**src/rtl/adc_iq_rx.sv**
```systemverilog
// Interleaved two-channel ADC receiver: locks onto the A/B tag toggle and emits paired samples.
// Optional overrange flag (ovr_clr / ovr_flag) is built when ADC_RX_OVR_EN is defined.
module adc_iq_rx (
  input  logic        clk,
  input  logic        rst,
  input  logic [13:0] adc_data,
  input  logic        adc_sel,
  input  logic        enable,
`ifdef ADC_RX_OVR_EN
  input  logic        ovr_clr,
  output logic        ovr_flag,
`endif
  output logic [13:0] data_out_A,
  output logic [13:0] data_out_B,
  output logic        data_valid,
  output logic        locked,
  output logic        sync_err
);

  typedef enum logic [1:0] {
    IDLE,
    SEARCH,
    LOCKED
  } state_t;

  state_t      state_q, state_d;

  logic [13:0] d_r_q;
  logic        s_r_q;
  logic        s_p_q;
  logic [2:0]  cnt_q, cnt_d;
  logic        a_held_q, a_held_d;
  logic [13:0] hold_a_q, hold_a_d;
  logic [13:0] out_a_q, out_a_d;
  logic [13:0] out_b_q, out_b_d;
  logic        dv_q, dv_d;
  logic        serr_q, serr_d;
  logic        locked_q, locked_d;
  logic        toggle;

  assign toggle = (s_r_q != s_p_q);

  // Input stage: every decision is made on the registered word and tag.
  always_ff @(posedge clk or negedge rst) begin
    if (!rst) begin
      d_r_q <= '0;
      s_r_q <= 1'b0;
      s_p_q <= 1'b0;
    end else begin
      d_r_q <= adc_data;
      s_r_q <= adc_sel;
      s_p_q <= s_r_q;
    end
  end

  always_ff @(posedge clk or negedge rst) begin
    if (!rst) begin
      state_q <= IDLE;
    end else begin
      state_q <= state_d;
    end
  end

  always_comb begin
    state_d = state_q;
    if (!enable) begin
      state_d = IDLE;
    end else begin
      unique case (state_q)
        IDLE:    state_d = SEARCH;
        SEARCH:  if (toggle && (cnt_q == 3'd7)) state_d = LOCKED;
        LOCKED:  if (!toggle) state_d = SEARCH;
        default: state_d = IDLE;
      endcase
    end
  end

  always_comb begin
    cnt_d    = cnt_q;
    a_held_d = a_held_q;
    hold_a_d = hold_a_q;
    out_a_d  = out_a_q;
    out_b_d  = out_b_q;
    dv_d     = 1'b0;
    serr_d   = 1'b0;
    if (!enable) begin
      cnt_d    = '0;
      a_held_d = 1'b0;
    end else begin
      unique case (state_q)
        IDLE: begin
          cnt_d    = '0;
          a_held_d = 1'b0;
        end
        SEARCH: begin
          // Wraps 7 -> 0 on the locking toggle, so the counter is clear in LOCKED.
          cnt_d    = toggle ? cnt_q + 3'd1 : 3'd0;
          a_held_d = 1'b0;
        end
        LOCKED: begin
          if (!toggle) begin
            serr_d   = 1'b1;
            a_held_d = 1'b0;
            cnt_d    = '0;
          end else if (!s_r_q) begin
            hold_a_d = d_r_q;
            a_held_d = 1'b1;
          end else if (a_held_q) begin
            out_a_d  = hold_a_q;
            out_b_d  = d_r_q;
            dv_d     = 1'b1;
            a_held_d = 1'b0;
          end
        end
        default: begin
          cnt_d    = '0;
          a_held_d = 1'b0;
        end
      endcase
    end
  end

  assign locked_d = (state_d == LOCKED);

  always_ff @(posedge clk or negedge rst) begin
    if (!rst) begin
      cnt_q    <= '0;
      a_held_q <= 1'b0;
      hold_a_q <= '0;
      out_a_q  <= '0;
      out_b_q  <= '0;
      dv_q     <= 1'b0;
      serr_q   <= 1'b0;
      locked_q <= 1'b0;
    end else begin
      cnt_q    <= cnt_d;
      a_held_q <= a_held_d;
      hold_a_q <= hold_a_d;
      out_a_q  <= out_a_d;
      out_b_q  <= out_b_d;
      dv_q     <= dv_d;
      serr_q   <= serr_d;
      locked_q <= locked_d;
    end
  end

  assign data_out_A = out_a_q;
  assign data_out_B = out_b_q;
  assign data_valid = dv_q;
  assign locked     = locked_q;
  assign sync_err   = serr_q;

`ifdef ADC_RX_OVR_EN
  logic ovr_flag_q, ovr_flag_d;
  logic ovr_hit;

  function automatic logic is_rail(input logic [13:0] v);
    return (v == 14'h0000) || (v == 14'h3FFF);
  endfunction

  assign ovr_hit = dv_d && (is_rail(hold_a_q) || is_rail(d_r_q));

  // Set has priority over a coincident clear.
  always_comb begin
    ovr_flag_d = ovr_hit | (ovr_flag_q & ~ovr_clr);
  end

  always_ff @(posedge clk or negedge rst) begin
    if (!rst) begin
      ovr_flag_q <= 1'b0;
    end else begin
      ovr_flag_q <= ovr_flag_d;
    end
  end

  assign ovr_flag = ovr_flag_q;
`endif

endmodule

```
**config.mk**
```make
export PLATFORM = ihp-sg13g2
export DESIGN_NAME = adc_iq_rx
export DESIGN_NICKNAME = d
export VERILOG_FILES = /design/src/rtl/adc_iq_rx.sv
export SDC_FILE = /design/constraint.sdc
export NUM_CORES = 1
export LEC_CHECK = 0
export ABC_AREA = 1
export BUFFER_PORTS_ARGS = -buffer_cell sg13g2_buf_2
export CORE_ASPECT_RATIO = 1.4
export CORE_MARGIN = 24
export CORE_UTILIZATION = 47
export DETAILED_ROUTE_END_ITERATION = 12
export GPL_TIMING_DRIVEN = 0
export PLACE_DENSITY = 0.8
export SLEW_MARGIN = 25
export SYNTH_ARGS = -nofsm -noshare
export SYNTH_HDL_FRONTEND = slang
export SYNTH_SLANG_ARGS = --single-unit
```
**constraint.sdc**
```tcl
create_clock -name clk -period 0.81 [get_ports clk]
set_input_delay 0.1215 -clock clk [delete_from_list [all_inputs] [get_ports clk]]
set_output_delay 0.1215 -clock clk [all_outputs]
set_load 0.03 [all_outputs]
```
**ihp-sg13g2_excerpts/config.mk**
```make
# Some lines of ihp-sg13g2/config.mk
# A value set with ?= is a default, which the design's own settings replace.
export DONT_USE_CELLS += \
sg13g2_lgcp_1 \
sg13g2_sighold \
sg13g2_slgcp_1 \
sg13g2_dfrbp_2
export IO_PLACER_V ?= Metal2
export IO_PLACER_H ?= Metal3
export MIN_ROUTING_LAYER    ?= Metal2
export MAX_ROUTING_LAYER    ?= Metal5
```
**ihp-sg13g2_excerpts/tech.lef**
```lef
# Some lines of ihp-sg13g2/lef/sg13g2_tech.lef
LAYER Metal2
  TYPE ROUTING ;
  DIRECTION VERTICAL ;
  PITCH 0.48 ;
  WIDTH 0.20 ;
END Metal2
LAYER Metal3
  TYPE ROUTING ;
  DIRECTION HORIZONTAL ;
  PITCH 0.42 ;
  WIDTH 0.20 ;
END Metal3
LAYER Metal4
  TYPE ROUTING ;
  DIRECTION VERTICAL ;
  PITCH 0.48 ;
  WIDTH 0.20 ;
END Metal4
LAYER Metal5
  TYPE ROUTING ;
  DIRECTION HORIZONTAL ;
  PITCH 0.42 ;
  WIDTH 0.20 ;
END Metal5
# Some lines of ihp-sg13g2/lef/sg13g2_stdcell.lef
SITE CoreSite
  CLASS CORE ;
  SIZE 0.48 BY 3.78 ;
END CoreSite
```
**ihp-sg13g2_excerpts/setRC.tcl**
```tcl
# Some lines of ihp-sg13g2/setRC.tcl
# kohm/um and pF/um, for estimates until the routed wires are extracted.
set_layer_rc -layer Metal2 -resistance 2.53519E-03 -capacitance 1.69121E-04
set_layer_rc -layer Metal3 -resistance 1.54329E-03 -capacitance 1.82832E-04
set_layer_rc -layer Metal4 -resistance 6.31424E-04 -capacitance 1.66454E-04
set_layer_rc -layer Metal5 -resistance 6.84051E-04 -capacitance 8.57431E-05
set_wire_rc -signal -resistance 2.07259E-03 -capacitance 1.73072E-04
set_wire_rc -clock -resistance 2.48603E-03 -capacitance 1.44812E-04
```
**ihp-sg13g2_excerpts/cells.lib**
```liberty
/* Parts of the Liberty data used for synthesis and timing (excerpt, values as in the source).
   Cells: for some kinds of gate, the type with the most instances after synthesis of the first run.
   Some cells of the worst setup path after layout of the first run are included. Some of that
   path's arcs have their delay table, in full. The other tables are samples, cut to their first
   index points. Other cells, attributes and tables are omitted. */
/* ihp-sg13g2/lib/sg13g2_stdcell_typ_1p20V_25C.lib */
library (sg13g2_stdcell_typ_1p20V_25C) {
  delay_model : table_lookup;
  capacitive_load_unit (1,pf);
  leakage_power_unit : "1pW";
  time_unit : "1ns";
  voltage_unit : "1V";
  nom_temperature : 25;
  nom_voltage : 1.2;
  operating_conditions (sg13g2_stdcell_typ_1p20V_25C) {
    process : 1;
    temperature : 25;
    voltage : 1.2;
  }
  power_lut_template (POWER_7x7ds1) {
    variable_1 : input_transition_time;
    variable_2 : total_output_net_capacitance;
  }
  lu_table_template (TIMING_DELAY_7x7ds1) {
    variable_1 : input_net_transition;
    variable_2 : total_output_net_capacitance;
  }
  power_lut_template (passive_POWER_7x1ds1) {
    variable_1 : input_transition_time;
  }
  cell (sg13g2_buf_8) {
    area : 23.5872;
    pin (X) {
      direction : "output";
      function : "A";
      max_capacitance : 2.4;
      timing () {
        related_pin : "A";
        timing_sense : positive_unate;
        timing_type : combinational;
        cell_fall (TIMING_DELAY_7x7ds1) {
          index_1 ("0.0186, 0.0966, 0.174, 0.3294, 0.6408, 1.263, 2.5074");
          index_2 ("0.001, 0.1872, 0.312, 0.5184, 0.864, 1.44, 2.4");
          values ( \
            "0.0630408, 0.128584, 0.164302, 0.222447, 0.319423, 0.480942, 0.749679", \
            "0.100198, 0.166951, 0.202729, 0.260967, 0.357986, 0.519298, 0.787991", \
            "0.124937, 0.193854, 0.229647, 0.287936, 0.384826, 0.546217, 0.814808", \
            "0.160674, 0.234479, 0.270332, 0.328381, 0.425315, 0.58644, 0.855168", \
            "0.209615, 0.292884, 0.329405, 0.386781, 0.483137, 0.643491, 0.912004", \
            "0.270826, 0.368124, 0.405768, 0.465241, 0.5607, 0.720198, 0.98756", \
            "0.347584, 0.465706, 0.509064, 0.569767, 0.666411, 0.82741, 1.09411" \
          );
        }
      }
    }
    pin (A) {
      direction : "input";
      capacitance : 0.00856578;
      rise_capacitance : 0.00870885;
      fall_capacitance : 0.00842272;
    }
  }
  cell (sg13g2_dfrbpq_1) {
    area : 48.9888;
    cell_leakage_power : 510.516;
    pin (Q) {
      direction : "output";
      function : "IQ";
      max_capacitance : 0.3;
    }
    pin (CLK) {
      direction : "input";
      capacitance : 0.00276968;
      rise_capacitance : 0.00296935;
      fall_capacitance : 0.00253673;
      internal_power () {
        rise_power (passive_POWER_7x1ds1) {
          index_1 ("0.0186, 0.0966, 0.174");
          values ( \
            "0.0110468, 0.0106605, 0.0106869" \
          );
        }
      }
    }
    pin (D) {
      direction : "input";
      capacitance : 0.00141962;
      rise_capacitance : 0.00140953;
      fall_capacitance : 0.00142972;
    }
    pin (RESET_B) {
      direction : "input";
      capacitance : 0.00508666;
      rise_capacitance : 0.00509659;
      fall_capacitance : 0.00507838;
    }
    ff (IQ,IQN) {
      clear : "RESET_B'";
      clocked_on : "CLK";
      next_state : "D";
    }
  }
  cell (sg13g2_inv_1) {
    area : 5.4432;
    cell_leakage_power : 63.0032;
    pin (Y) {
      direction : "output";
      function : "!(A)";
      max_capacitance : 0.3;
    }
    pin (A) {
      direction : "input";
      capacitance : 0.00286745;
      rise_capacitance : 0.0029192;
      fall_capacitance : 0.00281571;
    }
  }
  cell (sg13g2_nand2_1) {
    area : 7.2576;
    cell_leakage_power : 81.2456;
    pin (Y) {
      direction : "output";
      function : "!(A*B)";
      max_capacitance : 0.3;
      internal_power () {
        related_pin : "B";
        rise_power (POWER_7x7ds1) {
          index_1 ("0.0186, 0.0966, 0.174");
          index_2 ("0.001, 0.0234");
          values ( \
            "0.00191815, 0.00206323", \
            "0.00176814, 0.00192937", \
            "0.00188254, 0.00186873" \
          );
        }
      }
    }
    pin (A) {
      direction : "input";
      capacitance : 0.00288593;
      rise_capacitance : 0.00292764;
      fall_capacitance : 0.00284422;
    }
    pin (B) {
      direction : "input";
      capacitance : 0.00297812;
      rise_capacitance : 0.00309603;
      fall_capacitance : 0.0028602;
    }
  }
  cell (sg13g2_nand2_2) {
    area : 10.8864;
    pin (Y) {
      direction : "output";
      function : "!(A*B)";
      max_capacitance : 0.6;
      timing () {
        related_pin : "A";
        timing_sense : negative_unate;
        timing_type : combinational;
        cell_fall (TIMING_DELAY_7x7ds1) {
          index_1 ("0.0186, 0.0966, 0.174, 0.3294, 0.6408, 1.263, 2.5074");
          index_2 ("0.001, 0.0468, 0.078, 0.1296, 0.216, 0.36, 0.6");
          values ( \
            "0.027759, 0.128487, 0.194985, 0.3049, 0.488909, 0.795165, 1.30555", \
            "0.0486642, 0.169885, 0.237191, 0.347275, 0.531201, 0.837848, 1.34838", \
            "0.0604594, 0.205843, 0.277278, 0.388975, 0.572965, 0.879277, 1.39052", \
            "0.0763355, 0.262417, 0.345925, 0.467489, 0.655471, 0.962134, 1.4726", \
            "0.099341, 0.346731, 0.452737, 0.598365, 0.809961, 1.12933, 1.64114", \
            "0.131764, 0.467953, 0.607116, 0.796369, 1.05556, 1.42464, 1.97195", \
            "0.178595, 0.631576, 0.82412, 1.07624, 1.41814, 1.88283, 2.53313" \
          );
        }
      }
    }
    pin (A) {
      direction : "input";
      capacitance : 0.00559162;
      rise_capacitance : 0.00568422;
      fall_capacitance : 0.00549903;
    }
    pin (B) {
      direction : "input";
      capacitance : 0.00571313;
      rise_capacitance : 0.00595231;
      fall_capacitance : 0.00547395;
    }
  }
  cell (sg13g2_nor3_2) {
    area : 16.3296;
    pin (Y) {
      direction : "output";
      function : "!(A+B+C)";
      max_capacitance : 0.6;
      timing () {
        related_pin : "B";
        timing_sense : negative_unate;
        timing_type : combinational;
        cell_rise (TIMING_DELAY_7x7ds1) {
          index_1 ("0.0186, 0.0966, 0.174, 0.3294, 0.6408, 1.263, 2.5074");
          index_2 ("0.001, 0.0468, 0.078, 0.1296, 0.216, 0.36, 0.6");
          values ( \
            "0.0646975, 0.269395, 0.406645, 0.633352, 1.01275, 1.64505, 2.69874", \
            "0.0892436, 0.298488, 0.43628, 0.663492, 1.04352, 1.67575, 2.72967", \
            "0.103805, 0.324675, 0.46273, 0.689967, 1.07028, 1.70316, 2.75697", \
            "0.121817, 0.374676, 0.516109, 0.744561, 1.12484, 1.75806, 2.81241", \
            "0.144463, 0.459076, 0.61494, 0.853322, 1.23753, 1.87139, 2.92623", \
            "0.178861, 0.584793, 0.771326, 1.04058, 1.44919, 2.09473, 3.1501", \
            "0.233236, 0.762208, 1.00207, 1.33103, 1.8054, 2.50736, 3.5984" \
          );
        }
      }
    }
    pin (A) {
      direction : "input";
      capacitance : 0.00575969;
      rise_capacitance : 0.00569391;
      fall_capacitance : 0.00582547;
    }
    pin (B) {
      direction : "input";
      capacitance : 0.0057518;
      rise_capacitance : 0.00575015;
      fall_capacitance : 0.00575344;
    }
    pin (C) {
      direction : "input";
      capacitance : 0.00557185;
      rise_capacitance : 0.00574315;
      fall_capacitance : 0.00540054;
    }
  }
}
```
### Use of the excerpt's cells after synthesis of the first run

Cells by type
* nand2_1: number 80, area 580.6 um^2
* dfrbpq_1: number 66, area 3233.3 um^2
* inv_1: number 21, area 114.3 um^2
* nor3_2: number 1, area 16.3 um^2
* types not in the excerpt (12): number 71, area 651.4 um^2
* total: number 239, area 4595.9 um^2

### Cell delays on the worst setup path of the routed design of the first run

Extracted parasitics: loads include the wires, and delays are computed at the effective capacitance, not at the whole load.

* path kind: register -> register
* clock arrival at the launching flip-flop: 0.3355 ns

Arcs
* dfrbpq_2: timing arc CLK->Q, edge in and out rise->rise, input wire delay 0.0000 ns, input transition 0.0358 ns, fanout 2, load 0.0173 pF, cell delay 0.2011 ns, arrival at the output 0.5366 ns
* inv_4: timing arc A->Y, edge in and out rise->fall, input wire delay 0.0003 ns, input transition 0.0478 ns, fanout 2, load 0.0124 pF, cell delay 0.0304 ns, arrival at the output 0.5672 ns
* nor3_2: timing arc B->Y, edge in and out fall->rise, input wire delay 0.0002 ns, input transition 0.0200 ns, fanout 3, load 0.0187 pF, cell delay 0.1442 ns, arrival at the output 0.7115 ns
* nand2_2: timing arc A->Y, edge in and out rise->fall, input wire delay 0.0002 ns, input transition 0.1509 ns, fanout 2, load 0.0147 pF, cell delay 0.0981 ns, arrival at the output 0.8099 ns
* buf_8: timing arc A->X, edge in and out fall->fall, input wire delay 0.0002 ns, input transition 0.0740 ns, fanout 2, load 0.0251 pF, cell delay 0.0979 ns, arrival at the output 0.9080 ns
* buf_16: timing arc A->X, edge in and out fall->fall, input wire delay 0.0004 ns, input transition 0.0263 ns, fanout 2, load 0.0297 pF, cell delay 0.0718 ns, arrival at the output 0.9802 ns
* buf_16: timing arc A->X, edge in and out fall->fall, input wire delay 0.0004 ns, input transition 0.0216 ns, fanout 2, load 0.0378 pF, cell delay 0.0710 ns, arrival at the output 1.0516 ns
* buf_16: timing arc A->X, edge in and out fall->fall, input wire delay 0.0005 ns, input transition 0.0228 ns, fanout 2, load 0.0110 pF, cell delay 0.0669 ns, arrival at the output 1.1190 ns
* o21ai_1: timing arc A2->Y, edge in and out fall->rise, input wire delay 0.0002 ns, input transition 0.0183 ns, fanout 1, load 0.0162 pF, cell delay 0.1652 ns, arrival at the output 1.2844 ns

* arrival time: 1.2847 ns
* data required time: 0.9809 ns
* slack: -0.3038 ns

==> results of run 1 <==
-- synth_stat cells --
cell / count / area [sq um]
a21oi_1: 1 / 9.072
and2_1: 1 / 9.072
and3_1: 1 / 12.70
buf_1: 6 / 43.55
buf_2: 6 / 54.43
dfrbpq_1: 66 / 3233
inv_1: 21 / 114.3
nand2_1: 80 / 580.6
nand2b_1: 1 / 9.072
nand3_1: 30 / 272.2
nor2_1: 4 / 29.03
nor2b_1: 1 / 9.072
nor3_2: 1 / 16.33
o21ai_1: 16 / 145.2
xnor2_1: 2 / 29.03
xor2_1: 2 / 29.03
-- power by group --
group,internal (W),switching [W]
Combinational,0.0000987,0.000101
Clock,0.00154,0.00101
Sequential,0.00446,0.0000363
-- logic make-up (layout without fill, tap and decap cells) --
kind of cell    after synthesis  after routing
xor+xnor                      4              4
compound gates               17             17
buf+inv                      33            178
simple gates                119            119
flops                        66             66
-- critical path, stage by stage, from the launching register on --
cell and delay (ns):
dfrbpq_2 0.20, inv_4 0.03, nor3_2 0.14, nand2_2 0.10, buf_8 0.10, buf_16 0.07, buf_16 0.07, buf_16 0.07
o21ai_1 0.17
-- sequential cells by signal, indices dropped and copies added, names as in the netlist, 3 cells and up --
register    cells
data_out_A     14
cnt_q           3
hold_a_q       14
d_r_q          14
data_out_B     14
-- layer usage --
metal	GRT usage	share of wire	wire length (um)
Metal2	0.1878	0.55	6457
Metal3	0.09126	0.37	4360
Metal4	0.001310	0.076	886
Metal5	0	0.0013	15
-- through the flow --
stage	total power, W	cells	hold WS [ns]	setup slack, ns
2_1_floorplan	0.004564	239	0.1537	-0.03986
3_3_place_gp	0.004638	287	0.2127	-0.3255
3_5_place_dp	0.004655	309	0.2127	-0.5056
4_1_cts	0.007158	373	0.06451	-0.2275
5_1_grt	0.007423	384	0.1234	-0.3886
6_report	0.007240	384	0.1384	-0.3038
-- how the worst max path moves through the flow --
stage / endpoint / cells past startpoint
after global routing: cnt_q[1] / 8
final: hold_a_q[7] / 8
after floorplan: hold_a_q[0] / 5
after CTS: data_out_B[11] / 10
after global placement: d_r_q[8] / 1
after detailed placement: data_out_B[11] / 10
-- final cells by class --
type / instances / area, sq um
clock buffers: 17 / 391.9
repair buffers: 117 / 1914
clock inverters: 14 / 76.20
multi-input cells: 140 / 1290
plain buffers: 9 / 254.0
flip-flops and latches: 66 / 3260
inverters: 21 / 132.5
fillers: 313 / 2152
-- timing repair --
| action | CTS | global route |
|---|---|---|
| endpoints found under the hold margin | 16 | 0 |
| hold buffers | 16 | 0 |
| setup buffers | 22 | 15 |
| endpoints found under the setup margin | 48 | 73 |
| pin swaps | 7 | 14 |
| gates cloned | 0 | 0 |
| resized for setup | 75 | 90 |
==> impl_results.md, run 1 <==
- Status: finished, violations left
- Failing checks: max-fanout violations, negative setup slack
- Clock Skew: 0.007996 ns
- Antenna Nets Post-Route: 0
- Max-fanout violation count: 1
- FF-to-FF End: hold_a_q[7]
- Worst setup SP type: flip-flop
- DIE HEIGHT: 165 um
- IO Port Bufs: 48
- Site Rows: 30
- Via count: 2327
- CP Data Arrival Time: 1.28 ns
- DR iter-0 viols: 141
- Simple-gate share of the synthesized area: 0.2041
- Mux contribution to synthesized area: 0
- Core ar.: 9471 sq um
- Layout cell share with drive strength beyond 1: 0.4115
- Clock root buffer: buf_4
- Syn_nets: 257
- GRT overflow: 0
- Initial Util: 0.4852
- Global-route wire length before repair: 15420 um
- Type of the tightest min-delay check: primary input to asynchronous set/reset pin
- Pleak: 226.2 nW
- Largest family of logic cells by synthesized area: simple AND/OR/NAND/NOR gates
- Die Wd: 131.6 um
- Maxcap violations: 0
- Clock Pin Slew Worst Setup and Hold Paths: 0.04 ns
- Endpoint type of the worst setup path: flip-flop
- Setup ws final: -0.3038 ns
- Final core utilization: 0.7728
- Design area: 7319 sq um
- CTS tree: built
- CTS max path bufs: 2
- Commonest cells after routing, fill and taps aside: buf_8, dfrbpq_1, nand2_1
- N_diodes: 0
- Vias/cell: 6.060
- Total Routing Usage GR: 0.06675
- P per Cell Area: 989.1 nW/um^2
- Crit path from: locked
- Placed cell area: 5349 sq um
- Least-Margin Pin Slew: just under 0.3 ns
- R2R cell count: 8
- Syn_area_per_cell: 19.23 sq um
- WL/cell: around 31 um
- Drt total wl: 11720 um
- Distinct cell type count of the synthesized netlist: 16
- Worst-path fanout max: 3
- Synth Register Bits: 66
- CTS Buf Count: 17
- Worst R2R Setup Slack: -0.30 ns
- Hpwl dp: 6067 um
- Worst-Skew Late Latency: 0.34 ns
- Vias in the first global route: 2194
- Die area: 21710 sq um
- Nets: 390
- Fin. max-slew vios: 0
- DRC Markers: 0
- Final hold vios: 0
- Synth warn: 1
- Layout area overhead: 59.26%
- Worst path required time: 0.98 ns
- Slew HR: 0.8842
- Fmax: 897.8 MHz
- Routability cong.: approximately 0.5
- Mapped Cells: 239
- Crit path kind: flip-flop to flip-flop
- Top Ports: between 40 and 50
- Seq/Total Area, Yosys: 0.7035
- Crit share post-route: 1.375
- Largest net degree at the start of global routing: 17
- Final TNS setup: -9.935 ns
- Htree depth: 4
- Post-synthesis compound-gate area fraction: 0.03356
- Synthesized cell area: roughly 4600 sq um
- Final setup fails: between 50 and 60
- RR Startpoint: locked
- # clock sinks: 66
- Antenna violations before repair: 0
- Xor/xnor cell area share of the yosys netlist: 0.01263
- Setup repair after global routing missed its margin: yes
- DR pass1 iterations: 4
- Tapcell count: 0
- Min Tclk post-route: around 1.1 ns
- Max VDD drop: ~6.7 mV
(Power assumes the default switching activity.)
==> run 2, diff against run 1 <==
--- a/config.mk
+++ b/config.mk
@@ -5,14 +5,13 @@
 export SDC_FILE = /design/constraint.sdc
 export NUM_CORES = 1
 export LEC_CHECK = 0
-export ABC_AREA = 1
 export BUFFER_PORTS_ARGS = -buffer_cell sg13g2_buf_2
 export CORE_ASPECT_RATIO = 1.4
 export CORE_MARGIN = 24
 export CORE_UTILIZATION = 47
 export DETAILED_ROUTE_END_ITERATION = 12
 export GPL_TIMING_DRIVEN = 0
-export PLACE_DENSITY = 0.8
+export PLACE_DENSITY = 0.81
 export SLEW_MARGIN = 25
 export SYNTH_ARGS = -nofsm -noshare
 export SYNTH_HDL_FRONTEND = slang
==> run 2 against run 1 <==
The flow still finishes with violations (max-fanout violations, negative setup slack). Worst setup slack gained 0.048 ns. Synthesized cell count decreased by 42%. Area after synthesis down 5.4%. Register-to-register slack gained 0.05 ns. Final cell count decreased by 29%. Combinational power fell by 18%. Highest routed layer is now Metal4.
==> impl_results.md, run 2 <==
- Failing checks: max-fanout violations, negative setup slack (unchanged)
- Total power: 0.007077 W (was 0.007240 W)
- Antenna Nets Post-Route: 0 (unchanged)
- Die area: 20920 sq um (was 21710 sq um)
- Worst-Skew Late Latency: 0.33 ns (was 0.34 ns)
- Vias in the first global route: 1639 (was 2194)
- Syn_nets: 157 (was 257)
- Metal3 wire len: 2807 um (was 4360 um)
- Synth warn: 1 (unchanged)
- Dpl cells: 201 (was 309)
- P per Cell Area: 1148 nW/um^2 (was 989.1 nW/um^2)
- Routability cong.: 0.4620 (was 0.4895)
- Type of the tightest min-delay check: primary input to asynchronous set/reset pin (unchanged)
- Max-fanout violation count: 1 (unchanged)
- Distinct cell type count of the synthesized netlist: 21 (was 16)
- Worst setup SP type: flip-flop (unchanged)
- Layout cell share with drive strength beyond 1: 0.3640 (was 0.4115)
- Leading cell type in the layout, fill and taps excluded: dfrbpq_1
- Initial Util: 0.4889 (was 0.4852)
- Synth Register Bits: 66 (unchanged)
- DIE HEIGHT: 161.8 um (was 165 um)
- Yosys top cell area share: 0.7438 (was 0.7035)
- DR iter-0 viols: 52 (was 141)
- Crit path kind: flip-flop to flip-flop (unchanged)
- Total Routing Usage GR: 0.05280 (was 0.06675)
- Least-Margin Pin Slew: 0.2296 ns (was 0.2904 ns)
- RR Startpoint: state_q[0] (was locked)
- Final hold vios: 0 (unchanged)
- Post-synth top cells: dfrbpq_1, mux2_1, mux2_2 (was nand2_1, dfrbpq_1, nand3_1)
- GRT overflow: 0 (unchanged)
- Mapped Cells: 139 (was 239)
- Htree depth: 4 (unchanged)
- CTS Buf Count: 17 (unchanged)
- Clock share of power: 0.349 (was 0.352)
- Vias/cell: 5.577 (was 6.060)
- Status: finished, violations left (unchanged)
- Via count: 1517 (was 2327)
- IO Port Bufs: 48 (unchanged)
- Commonest cells after routing, fill and taps aside: dfrbpq_1, buf_2, mux2_1 (was buf_8, dfrbpq_1, nand2_1)
- Crit path from: state_q[0] (was locked)
- CTS max path bufs: 2 (unchanged)
- Worst path most repeated cell: buf_2 (was buf_16)
- Hpwl dp: 5171 um (was 6067 um)
- Global-route wire length before repair: 11350 um (was 15420 um)
- Tapcell count: 0 (unchanged)
- Psw: 0.001014 W (was 0.001146 W)
- Reg power frac: 0.628 (was 0.620)
- Pleak: 232.6 nW (was 226.2 nW)
- Clock root buffer: buf_4 (unchanged)
- Maxcap violations: 0 (unchanged)
- Crit share post-route: 1.316 (was 1.375)
- Setup repair after global routing missed its margin: yes (unchanged)
- N_diodes: 0 (unchanged)
- CTS tree: built (unchanged)
- Die Wd: 129.3 um (was 131.6 um)
- Fmax: 938.4 MHz (was 897.8 MHz)
- Core ar.: 8892 sq um (was 9471 sq um)
- # clock sinks: 66 (unchanged)
- Worst stage delay on the critical path: 0.19 ns (was 0.20 ns)
- Clock Pin Slew Worst Setup and Hold Paths: 0.03 ns (was 0.04 ns)
- Syn_area_per_cell: 31.28 sq um (was 19.23 sq um)
- Max VDD drop: 9.959 mV (was 6.727 mV)
- Worst path required time: 1.02 ns (was 0.98 ns)
- Cells taking the most area after synthesis: dfrbpq_1, mux2_1, mux2_2, buf_8, nor3_2 (was dfrbpq_1, nand2_1, nand3_1, o21ai_1, inv_1)
- Antenna violations before repair: 0 (unchanged)
- Min Tclk post-route: 1.066 ns (was 1.114 ns)
- Endpoint type of the worst setup path: flip-flop (unchanged)
- Slew HR: 0.9084 (was 0.8842)
- Sw Share: 0.1433 (was 0.1583)
- Seq/Total Area, Yosys: 0.7438 (was 0.7035)
- Site Rows: 29 (was 30)
- WL/cell: 28.61 um (was 30.52 um)
- Top Ports: 49 (unchanged)
- DRC Markers: 0 (unchanged)
- Internal power: 0.006063 W (was 0.006093 W)
- Routed Metal2 length: 4855 um (was 6457 um)
- DR pass1 iterations: 4 (unchanged)
- Fin. max-slew vios: 0 (unchanged)
- Final setup fails: 46 (was 51)
- Slowest stage cell, crit path: mux2_2 (was dfrbpq_2)
- Worst-path fanout max: 5 (was 3)
- Final Instance Count excl. Fillers: 272 (was 384)
- Drt total wl: 7781 um (was 11720 um)
- Synth area leader: dfrbpq_1 (unchanged)
- Setup ws final: -0.2556 ns (was -0.3038 ns)
- CP Data Arrival Time: 1.28 ns (about the same)
- Top-count cell post-synth: dfrbpq_1 (was nand2_1)
- Clock Skew: 0.003360 ns (was 0.007996 ns)
- Layout area overhead: 41.82% (was 59.26%)
- Fill cells: 371 (was 313)
- Nets: 277 (was 390)
- CP cell instances: nand3b_1 > buf_2 > nor3_2 > buf_2 > mux2_2 (was inv_4 > nor3_2 > nand2_2 > buf_8 > buf_16 > buf_16 > buf_16 > o21ai_1)
- Synthesized cell area: 4347 sq um (was 4596 sq um)
- Tightest hold margin: 0.1293 ns (was 0.1384 ns)
- Largest net degree at the start of global routing: 17 (unchanged)
- Primary FF master, synth: dfrbpq_1 (unchanged)
- Metal4 routed WL: 119 um (was 886 um)
- Combinational cell fraction of total power: 0.023 (was 0.028)
[run 2: cell types whose count changed after synthesis, moves of 6 or more]
cell     change
mux2_1      +37
nand2_1     -78
o21ai_1     -14
buf_1        -6
nand3_1     -28
inv_1       -19
[run 2: repair_timing]
| item | CTS | global route |
|---|---|---|
| pin swaps | 4 | 3 |
| gates resized for setup | 21 | 35 |
| endpoints found under the hold margin | 18 | 0 |
| cloned | 0 | 0 |
| setup buffers | 25 | 9 |
| hold buffers | 16 | 0 |
| setup endpoints to repair | 49 | 61 |
[run 2: final timing paths]
path / endpoint / slack, ns / depth (start not counted)
min reg2reg: s_p_q / 0.25 / 0
min in group clk: data_valid / 0.17 / 5
max: hold_a_q[1] / -0.26 / 5
max in group asynchronous: data_out_A[6] / 0.09 / 4
min: data_valid / 0.13 / 2
max reg2reg: hold_a_q[1] / -0.26 / 5
[run 2: cell type report]
| class | instances | area, sq um | area share |
|---|---|---|---|
| flip-flops and latches | 66 | 3246 | 0.5265 |
| repair buffers | 102 | 1294 | 0.2098 |
| multi-input cells | 67 | 1047 | 0.1698 |
| clock buffers | 18 | 399.2 | 0.06474 |
| plain buffers | 3 | 92.53 | 0.01501 |
| clock inverters | 14 | 76.20 | 0.01236 |
| inverters | 2 | 10.89 | 0.001766 |
[run 2: metrics by stage]
| stage | utilization | setup slack [ns] | setup TNS [ns] | cell area, sq um |
|---|---|---|---|---|
| after floorplan | - | -0.2709 | -8.596 | 4394 |
| after global placement | 0.5432 | -0.3626 | -31.70 | 4830 |
| final | 0.6933 | -0.2556 | -9.298 | 6165 |
| after detailed placement | 0.5546 | -0.8644 | -26.21 | 4932 |
| after CTS | 0.6703 | -0.2460 | -8.750 | 5960 |
| after global routing | 0.6933 | -0.3355 | -11.96 | 6165 |
[run 2: metal layers]
| layer | global-route usage | part of all wire |
|---|---|---|
| Metal2 | 0.1430 | 0.62 |
| Metal3 | 0.07490 | 0.36 |
| Metal4 | 0 | 0.015 |
| Metal5 | 0 | 0 |
[run 2: logic make-up after synthesis]
logic type      count (synthesis)  share of synthesized area
compound gates                  5                    0.01125
xor+xnor                        3                    0.01002
buf+inv                         6                    0.01878
simple gates                   17                    0.03882
mux                            42                     0.1774
flops                          66                     0.7438
[run 2: critical path: cells and delay by family, from the launching register on]
family / cells / cell delay (ns)
flops: 1 / 0.18
mux: 1 / 0.19
simple gates: 2 / 0.28
buf+inv: 2 / 0.30
[run 2: power groups by stage]
stage | Combinational [W] | Clock, W | Sequential [W]
after floorplan | 0.0000158 | 0 | 0.00448
after global placement | 0.0000809 | 0 | 0.00448
after CTS | 0.000149 | 0.00250 | 0.00444
after global routing | 0.000177 | 0.00266 | 0.00444
after detailed placement | 0.0000974 | 0 | 0.00448
final | 0.000164 | 0.00247 | 0.00444
==> run 3, diff against run 2 <==
--- a/config.mk
+++ b/config.mk
@@ -11,7 +11,8 @@
 export CORE_UTILIZATION = 47
 export DETAILED_ROUTE_END_ITERATION = 12
 export GPL_TIMING_DRIVEN = 0
-export PLACE_DENSITY = 0.81
+export HOLD_SLACK_MARGIN = 0.12
+export PLACE_DENSITY = 0.8
 export SLEW_MARGIN = 25
 export SYNTH_ARGS = -nofsm -noshare
 export SYNTH_HDL_FRONTEND = slang
==> run 3 against run 2 <==
The run still ends with max-fanout violations, negative setup slack unresolved. Combinational power hardly changed. Clock power hardly changed. Utilization is 2.4 points higher. Flip-flop and latch count stayed put. Power hardly changed. Count of clock-buffer cells in the layout is 1 lower. Critical path depth is 3 higher. Maximum frequency is 4.4% lower. Worst setup slack worse by 0.049 ns. Wire length is 3.5% higher. Final area is 3.5% higher. First-iteration DRC count is 40% higher.
==> impl_results.md, run 3 (synthesis gave the netlist of run 2 again) <==
- Leading cell type in the layout, fill and taps excluded: dfrbpq_1 (unchanged)
- Hpwl dp: 5315 um (was 5171 um)
- Drt total wl: 8054 um (was 7781 um)
- Top Ports: 49 (unchanged)
- Final Instance Count excl. Fillers: 277 (was 272)
- Layout area overhead: 46.79% (was 41.82%)
- Worst-path fanout max: 8 (was 5)
- Nets: 283 (was 277)
- FF-to-FF End: data_out_B[2] (was hold_a_q[1])
- WL/cell: 29.08 um (was 28.61 um)
- DRC Markers: 0 (unchanged)
- # clock sinks: 66 (unchanged)
- Metal4 routed WL: 76 um (was 119 um)
- Tapcell count: 0 (unchanged)
- Status: finished, violations left (unchanged)
- Final setup fails: 47 (was 46)
- Initial Util: 0.4889 (unchanged)
- Vias in the first global route: 1628 (was 1639)
- RR Startpoint: state_q[0] (unchanged)
- Min Tclk post-route: 1.114 ns (was 1.066 ns)
- Worst path most repeated cell: buf_16 (was buf_2)
- Crit path kind: flip-flop to flip-flop (unchanged)
- Final core utilization: 0.7176 (was 0.6933)
- Type of the tightest min-delay check: flip-flop to flip-flop (was primary input to asynchronous set/reset pin)
- Routability cong.: 0.4883 (was 0.4620)
- DR pass1 iterations: 4 (unchanged)
- Hold Path Origin: s_r_q
- Failing checks: max-fanout violations, negative setup slack (unchanged)
- Least-Margin Pin Slew: 0.2337 ns (was 0.2296 ns)
- Max VDD drop: 7.182 mV (was 9.959 mV)
- Slowest stage cell, crit path: dfrbpq_2 (was mux2_2)
- Commonest cells after routing, fill and taps aside: dfrbpq_1, buf_2, buf_8 (was dfrbpq_1, buf_2, mux2_1)
- Setup ws final: -0.3043 ns (was -0.2556 ns)
- Antenna Nets Post-Route: 0 (unchanged)
- Die Wd: 129.3 um (unchanged)
- CTS Buf Count: 17 (unchanged)
- Seq. cell area: 3255 sq um (was 3246 sq um)
- Multi-input gate area: 1047 sq um (unchanged)
- IO Port Bufs: 48 (unchanged)
- DIE HEIGHT: 161.8 um (unchanged)
- Final hold vios: 0 (unchanged)
- Global-route wire length before repair: 11890 um (was 11350 um)
- Clock Skew: 0.004211 ns (was 0.003360 ns)
- Pleak: 230.7 nW (was 232.6 nW)
- Metal3 wire len: 2946 um (was 2807 um)
- Layout cell share with drive strength beyond 1: 0.4007 (was 0.3640)
- Clock root buffer: buf_4 (unchanged)
- CTS tree: built (unchanged)
- Maxcap violations: 0 (unchanged)
- Fmax: 897.4 MHz (was 938.4 MHz)
- Worst stage delay on the critical path: 0.19 ns (about the same)
- Die area: 20920 sq um (unchanged)
- Core ar.: 8892 sq um (unchanged)
- CP cell instances: nand3b_1 > buf_2 > nor3_2 > buf_8 > buf_16 > buf_16 > buf_16 > mux2_1 (was nand3b_1 > buf_2 > nor3_2 > buf_2 > mux2_2)
- GRT overflow: 0 (unchanged)
- Slew HR: 0.9068 (was 0.9084)
- Hold Path End: s_p_q
- Htree depth: 4 (unchanged)
- Via count: 1529 (was 1517)
- Worst-Skew Late Latency: 0.33 ns (about the same)
- Vias/cell: 5.520 (was 5.577)
- Fin. max-slew vios: 0 (unchanged)
- N_diodes: 0 (unchanged)
- DR iter-0 viols: 73 (was 52)
- Total Routing Usage GR: 0.05519 (was 0.05280)
- Max-fanout violation count: 1 (unchanged)
- Crit share post-route: 1.376 (was 1.316)
- Antenna violations before repair: 0 (unchanged)
- Clock Pin Slew Worst Setup and Hold Paths: 0.03 ns (about the same)
- CTS max path bufs: 2 (unchanged)
- Site Rows: 29 (unchanged)
- Worst path required time: 1.02 ns (about the same)
- Largest net degree at the start of global routing: 17 (unchanged)
- Routed Metal2 length: 5021 um (was 4855 um)
- Endpoint type of the worst setup path: flip-flop (unchanged)
- R2R cell count: 8 (was 5)
- Fill cells: 339 (was 371)
- Worst R2R Setup Slack: -0.30 ns (was -0.26 ns)
- Dpl cells: 202 (was 201)
- CP Data Arrival Time: 1.32 ns (was 1.28 ns)
- P per Cell Area: 1108 nW/um^2 (was 1148 nW/um^2)
- Worst setup SP type: flip-flop (unchanged)
- Worst Hold Depth: 0
- Setup repair after global routing missed its margin: yes (unchanged)
[run 3: cell types whose count changed in the layout (fill, tap and decap cells not counted)]
cell / delta
buf_1: -2
dfrbpq_2: +5
buf_8: +12
buf_2: -2
dfrbpq_1: -5
buf_4: -3
[run 3: timing repair]
| action | CTS | global route |
|---|---|---|
| setup buffers | 30 | 6 |
| hold endpoints to repair | 20 | 0 |
| gates resized for setup | 31 | 52 |
| pin swaps | 4 | 3 |
| endpoints found under the setup margin | 65 | 68 |
| hold buffers | 16 | 0 |
[run 3: how the worst max path moves through the flow]
stage               cells past startpoint  slack (ns)             to       start
floorplan                               4       -0.27   hold_a_q[10]      locked
global placement                        4       -0.36   hold_a_q[10]  state_q[0]
detailed placement                      7       -0.88  data_out_B[3]  state_q[0]
CTS                                     8       -0.30  data_out_B[7]  state_q[0]
global route                            8       -0.40  data_out_B[4]  state_q[0]
finish                                  8       -0.30  data_out_B[2]  state_q[0]
[run 3: report_power, final]
| part | internal, W | switching [W] | total (W) |
|---|---|---|---|
| Combinational | 0.0000875 | 0.0000776 | 0.000165 |
| Clock | 0.00154 | 0.000925 | 0.00246 |
| Sequential | 0.00443 | 0.0000186 | 0.00445 |
| Total | 0.00605 | 0.00102 | 0.00707 |
[run 3: per-layer routing]
| layer | part of all wire | track usage |
|---|---|---|
| Metal2 | 0.62 | 0.1564 |
| Metal4 | 0.0094 | 0 |
| Metal3 | 0.37 | 0.07279 |
| Metal5 | 0.0014 | 0 |
[run 3: area by class of cell]
| cell class | instances | share of cell area |
|---|---|---|
| buffer | 3 | 0.01450 |
| clock buffer | 17 | 0.06142 |
| multi-input combinational | 67 | 0.1641 |
| clock inverter | 14 | 0.01194 |
| sequential | 66 | 0.5101 |
| timing repair buffer | 108 | 0.2363 |
| inverter | 2 | 0.001706 |
[run 3: worst max-delay path: cells and delay by family, from the launching register on]
family	cells	cell delay (ns)
simple gates	2	0.23
buf+inv	5	0.41
flops	1	0.19
mux	1	0.16
[run 3: per-stage QoR]
| stage | TNS [ns] | power (W) | setup slack, ns | hold WS [ns] | cell area (sq um) |
|---|---|---|---|---|---|
| global route | -14.98 | 0.007280 | -0.3961 | 0.2119 | 6381 |
| finish | -11.60 | 0.007073 | -0.3043 | 0.2416 | 6381 |
| detailed placement | -32.01 | 0.004580 | -0.8754 | 0.2126 | 4939 |
| global placement | -32.30 | 0.004564 | -0.3595 | 0.2129 | 4830 |
| CTS | -11.00 | 0.007092 | -0.2987 | 0.2392 | 6076 |
| floorplan | -8.596 | 0.004496 | -0.2709 | 0.1537 | 4394 |
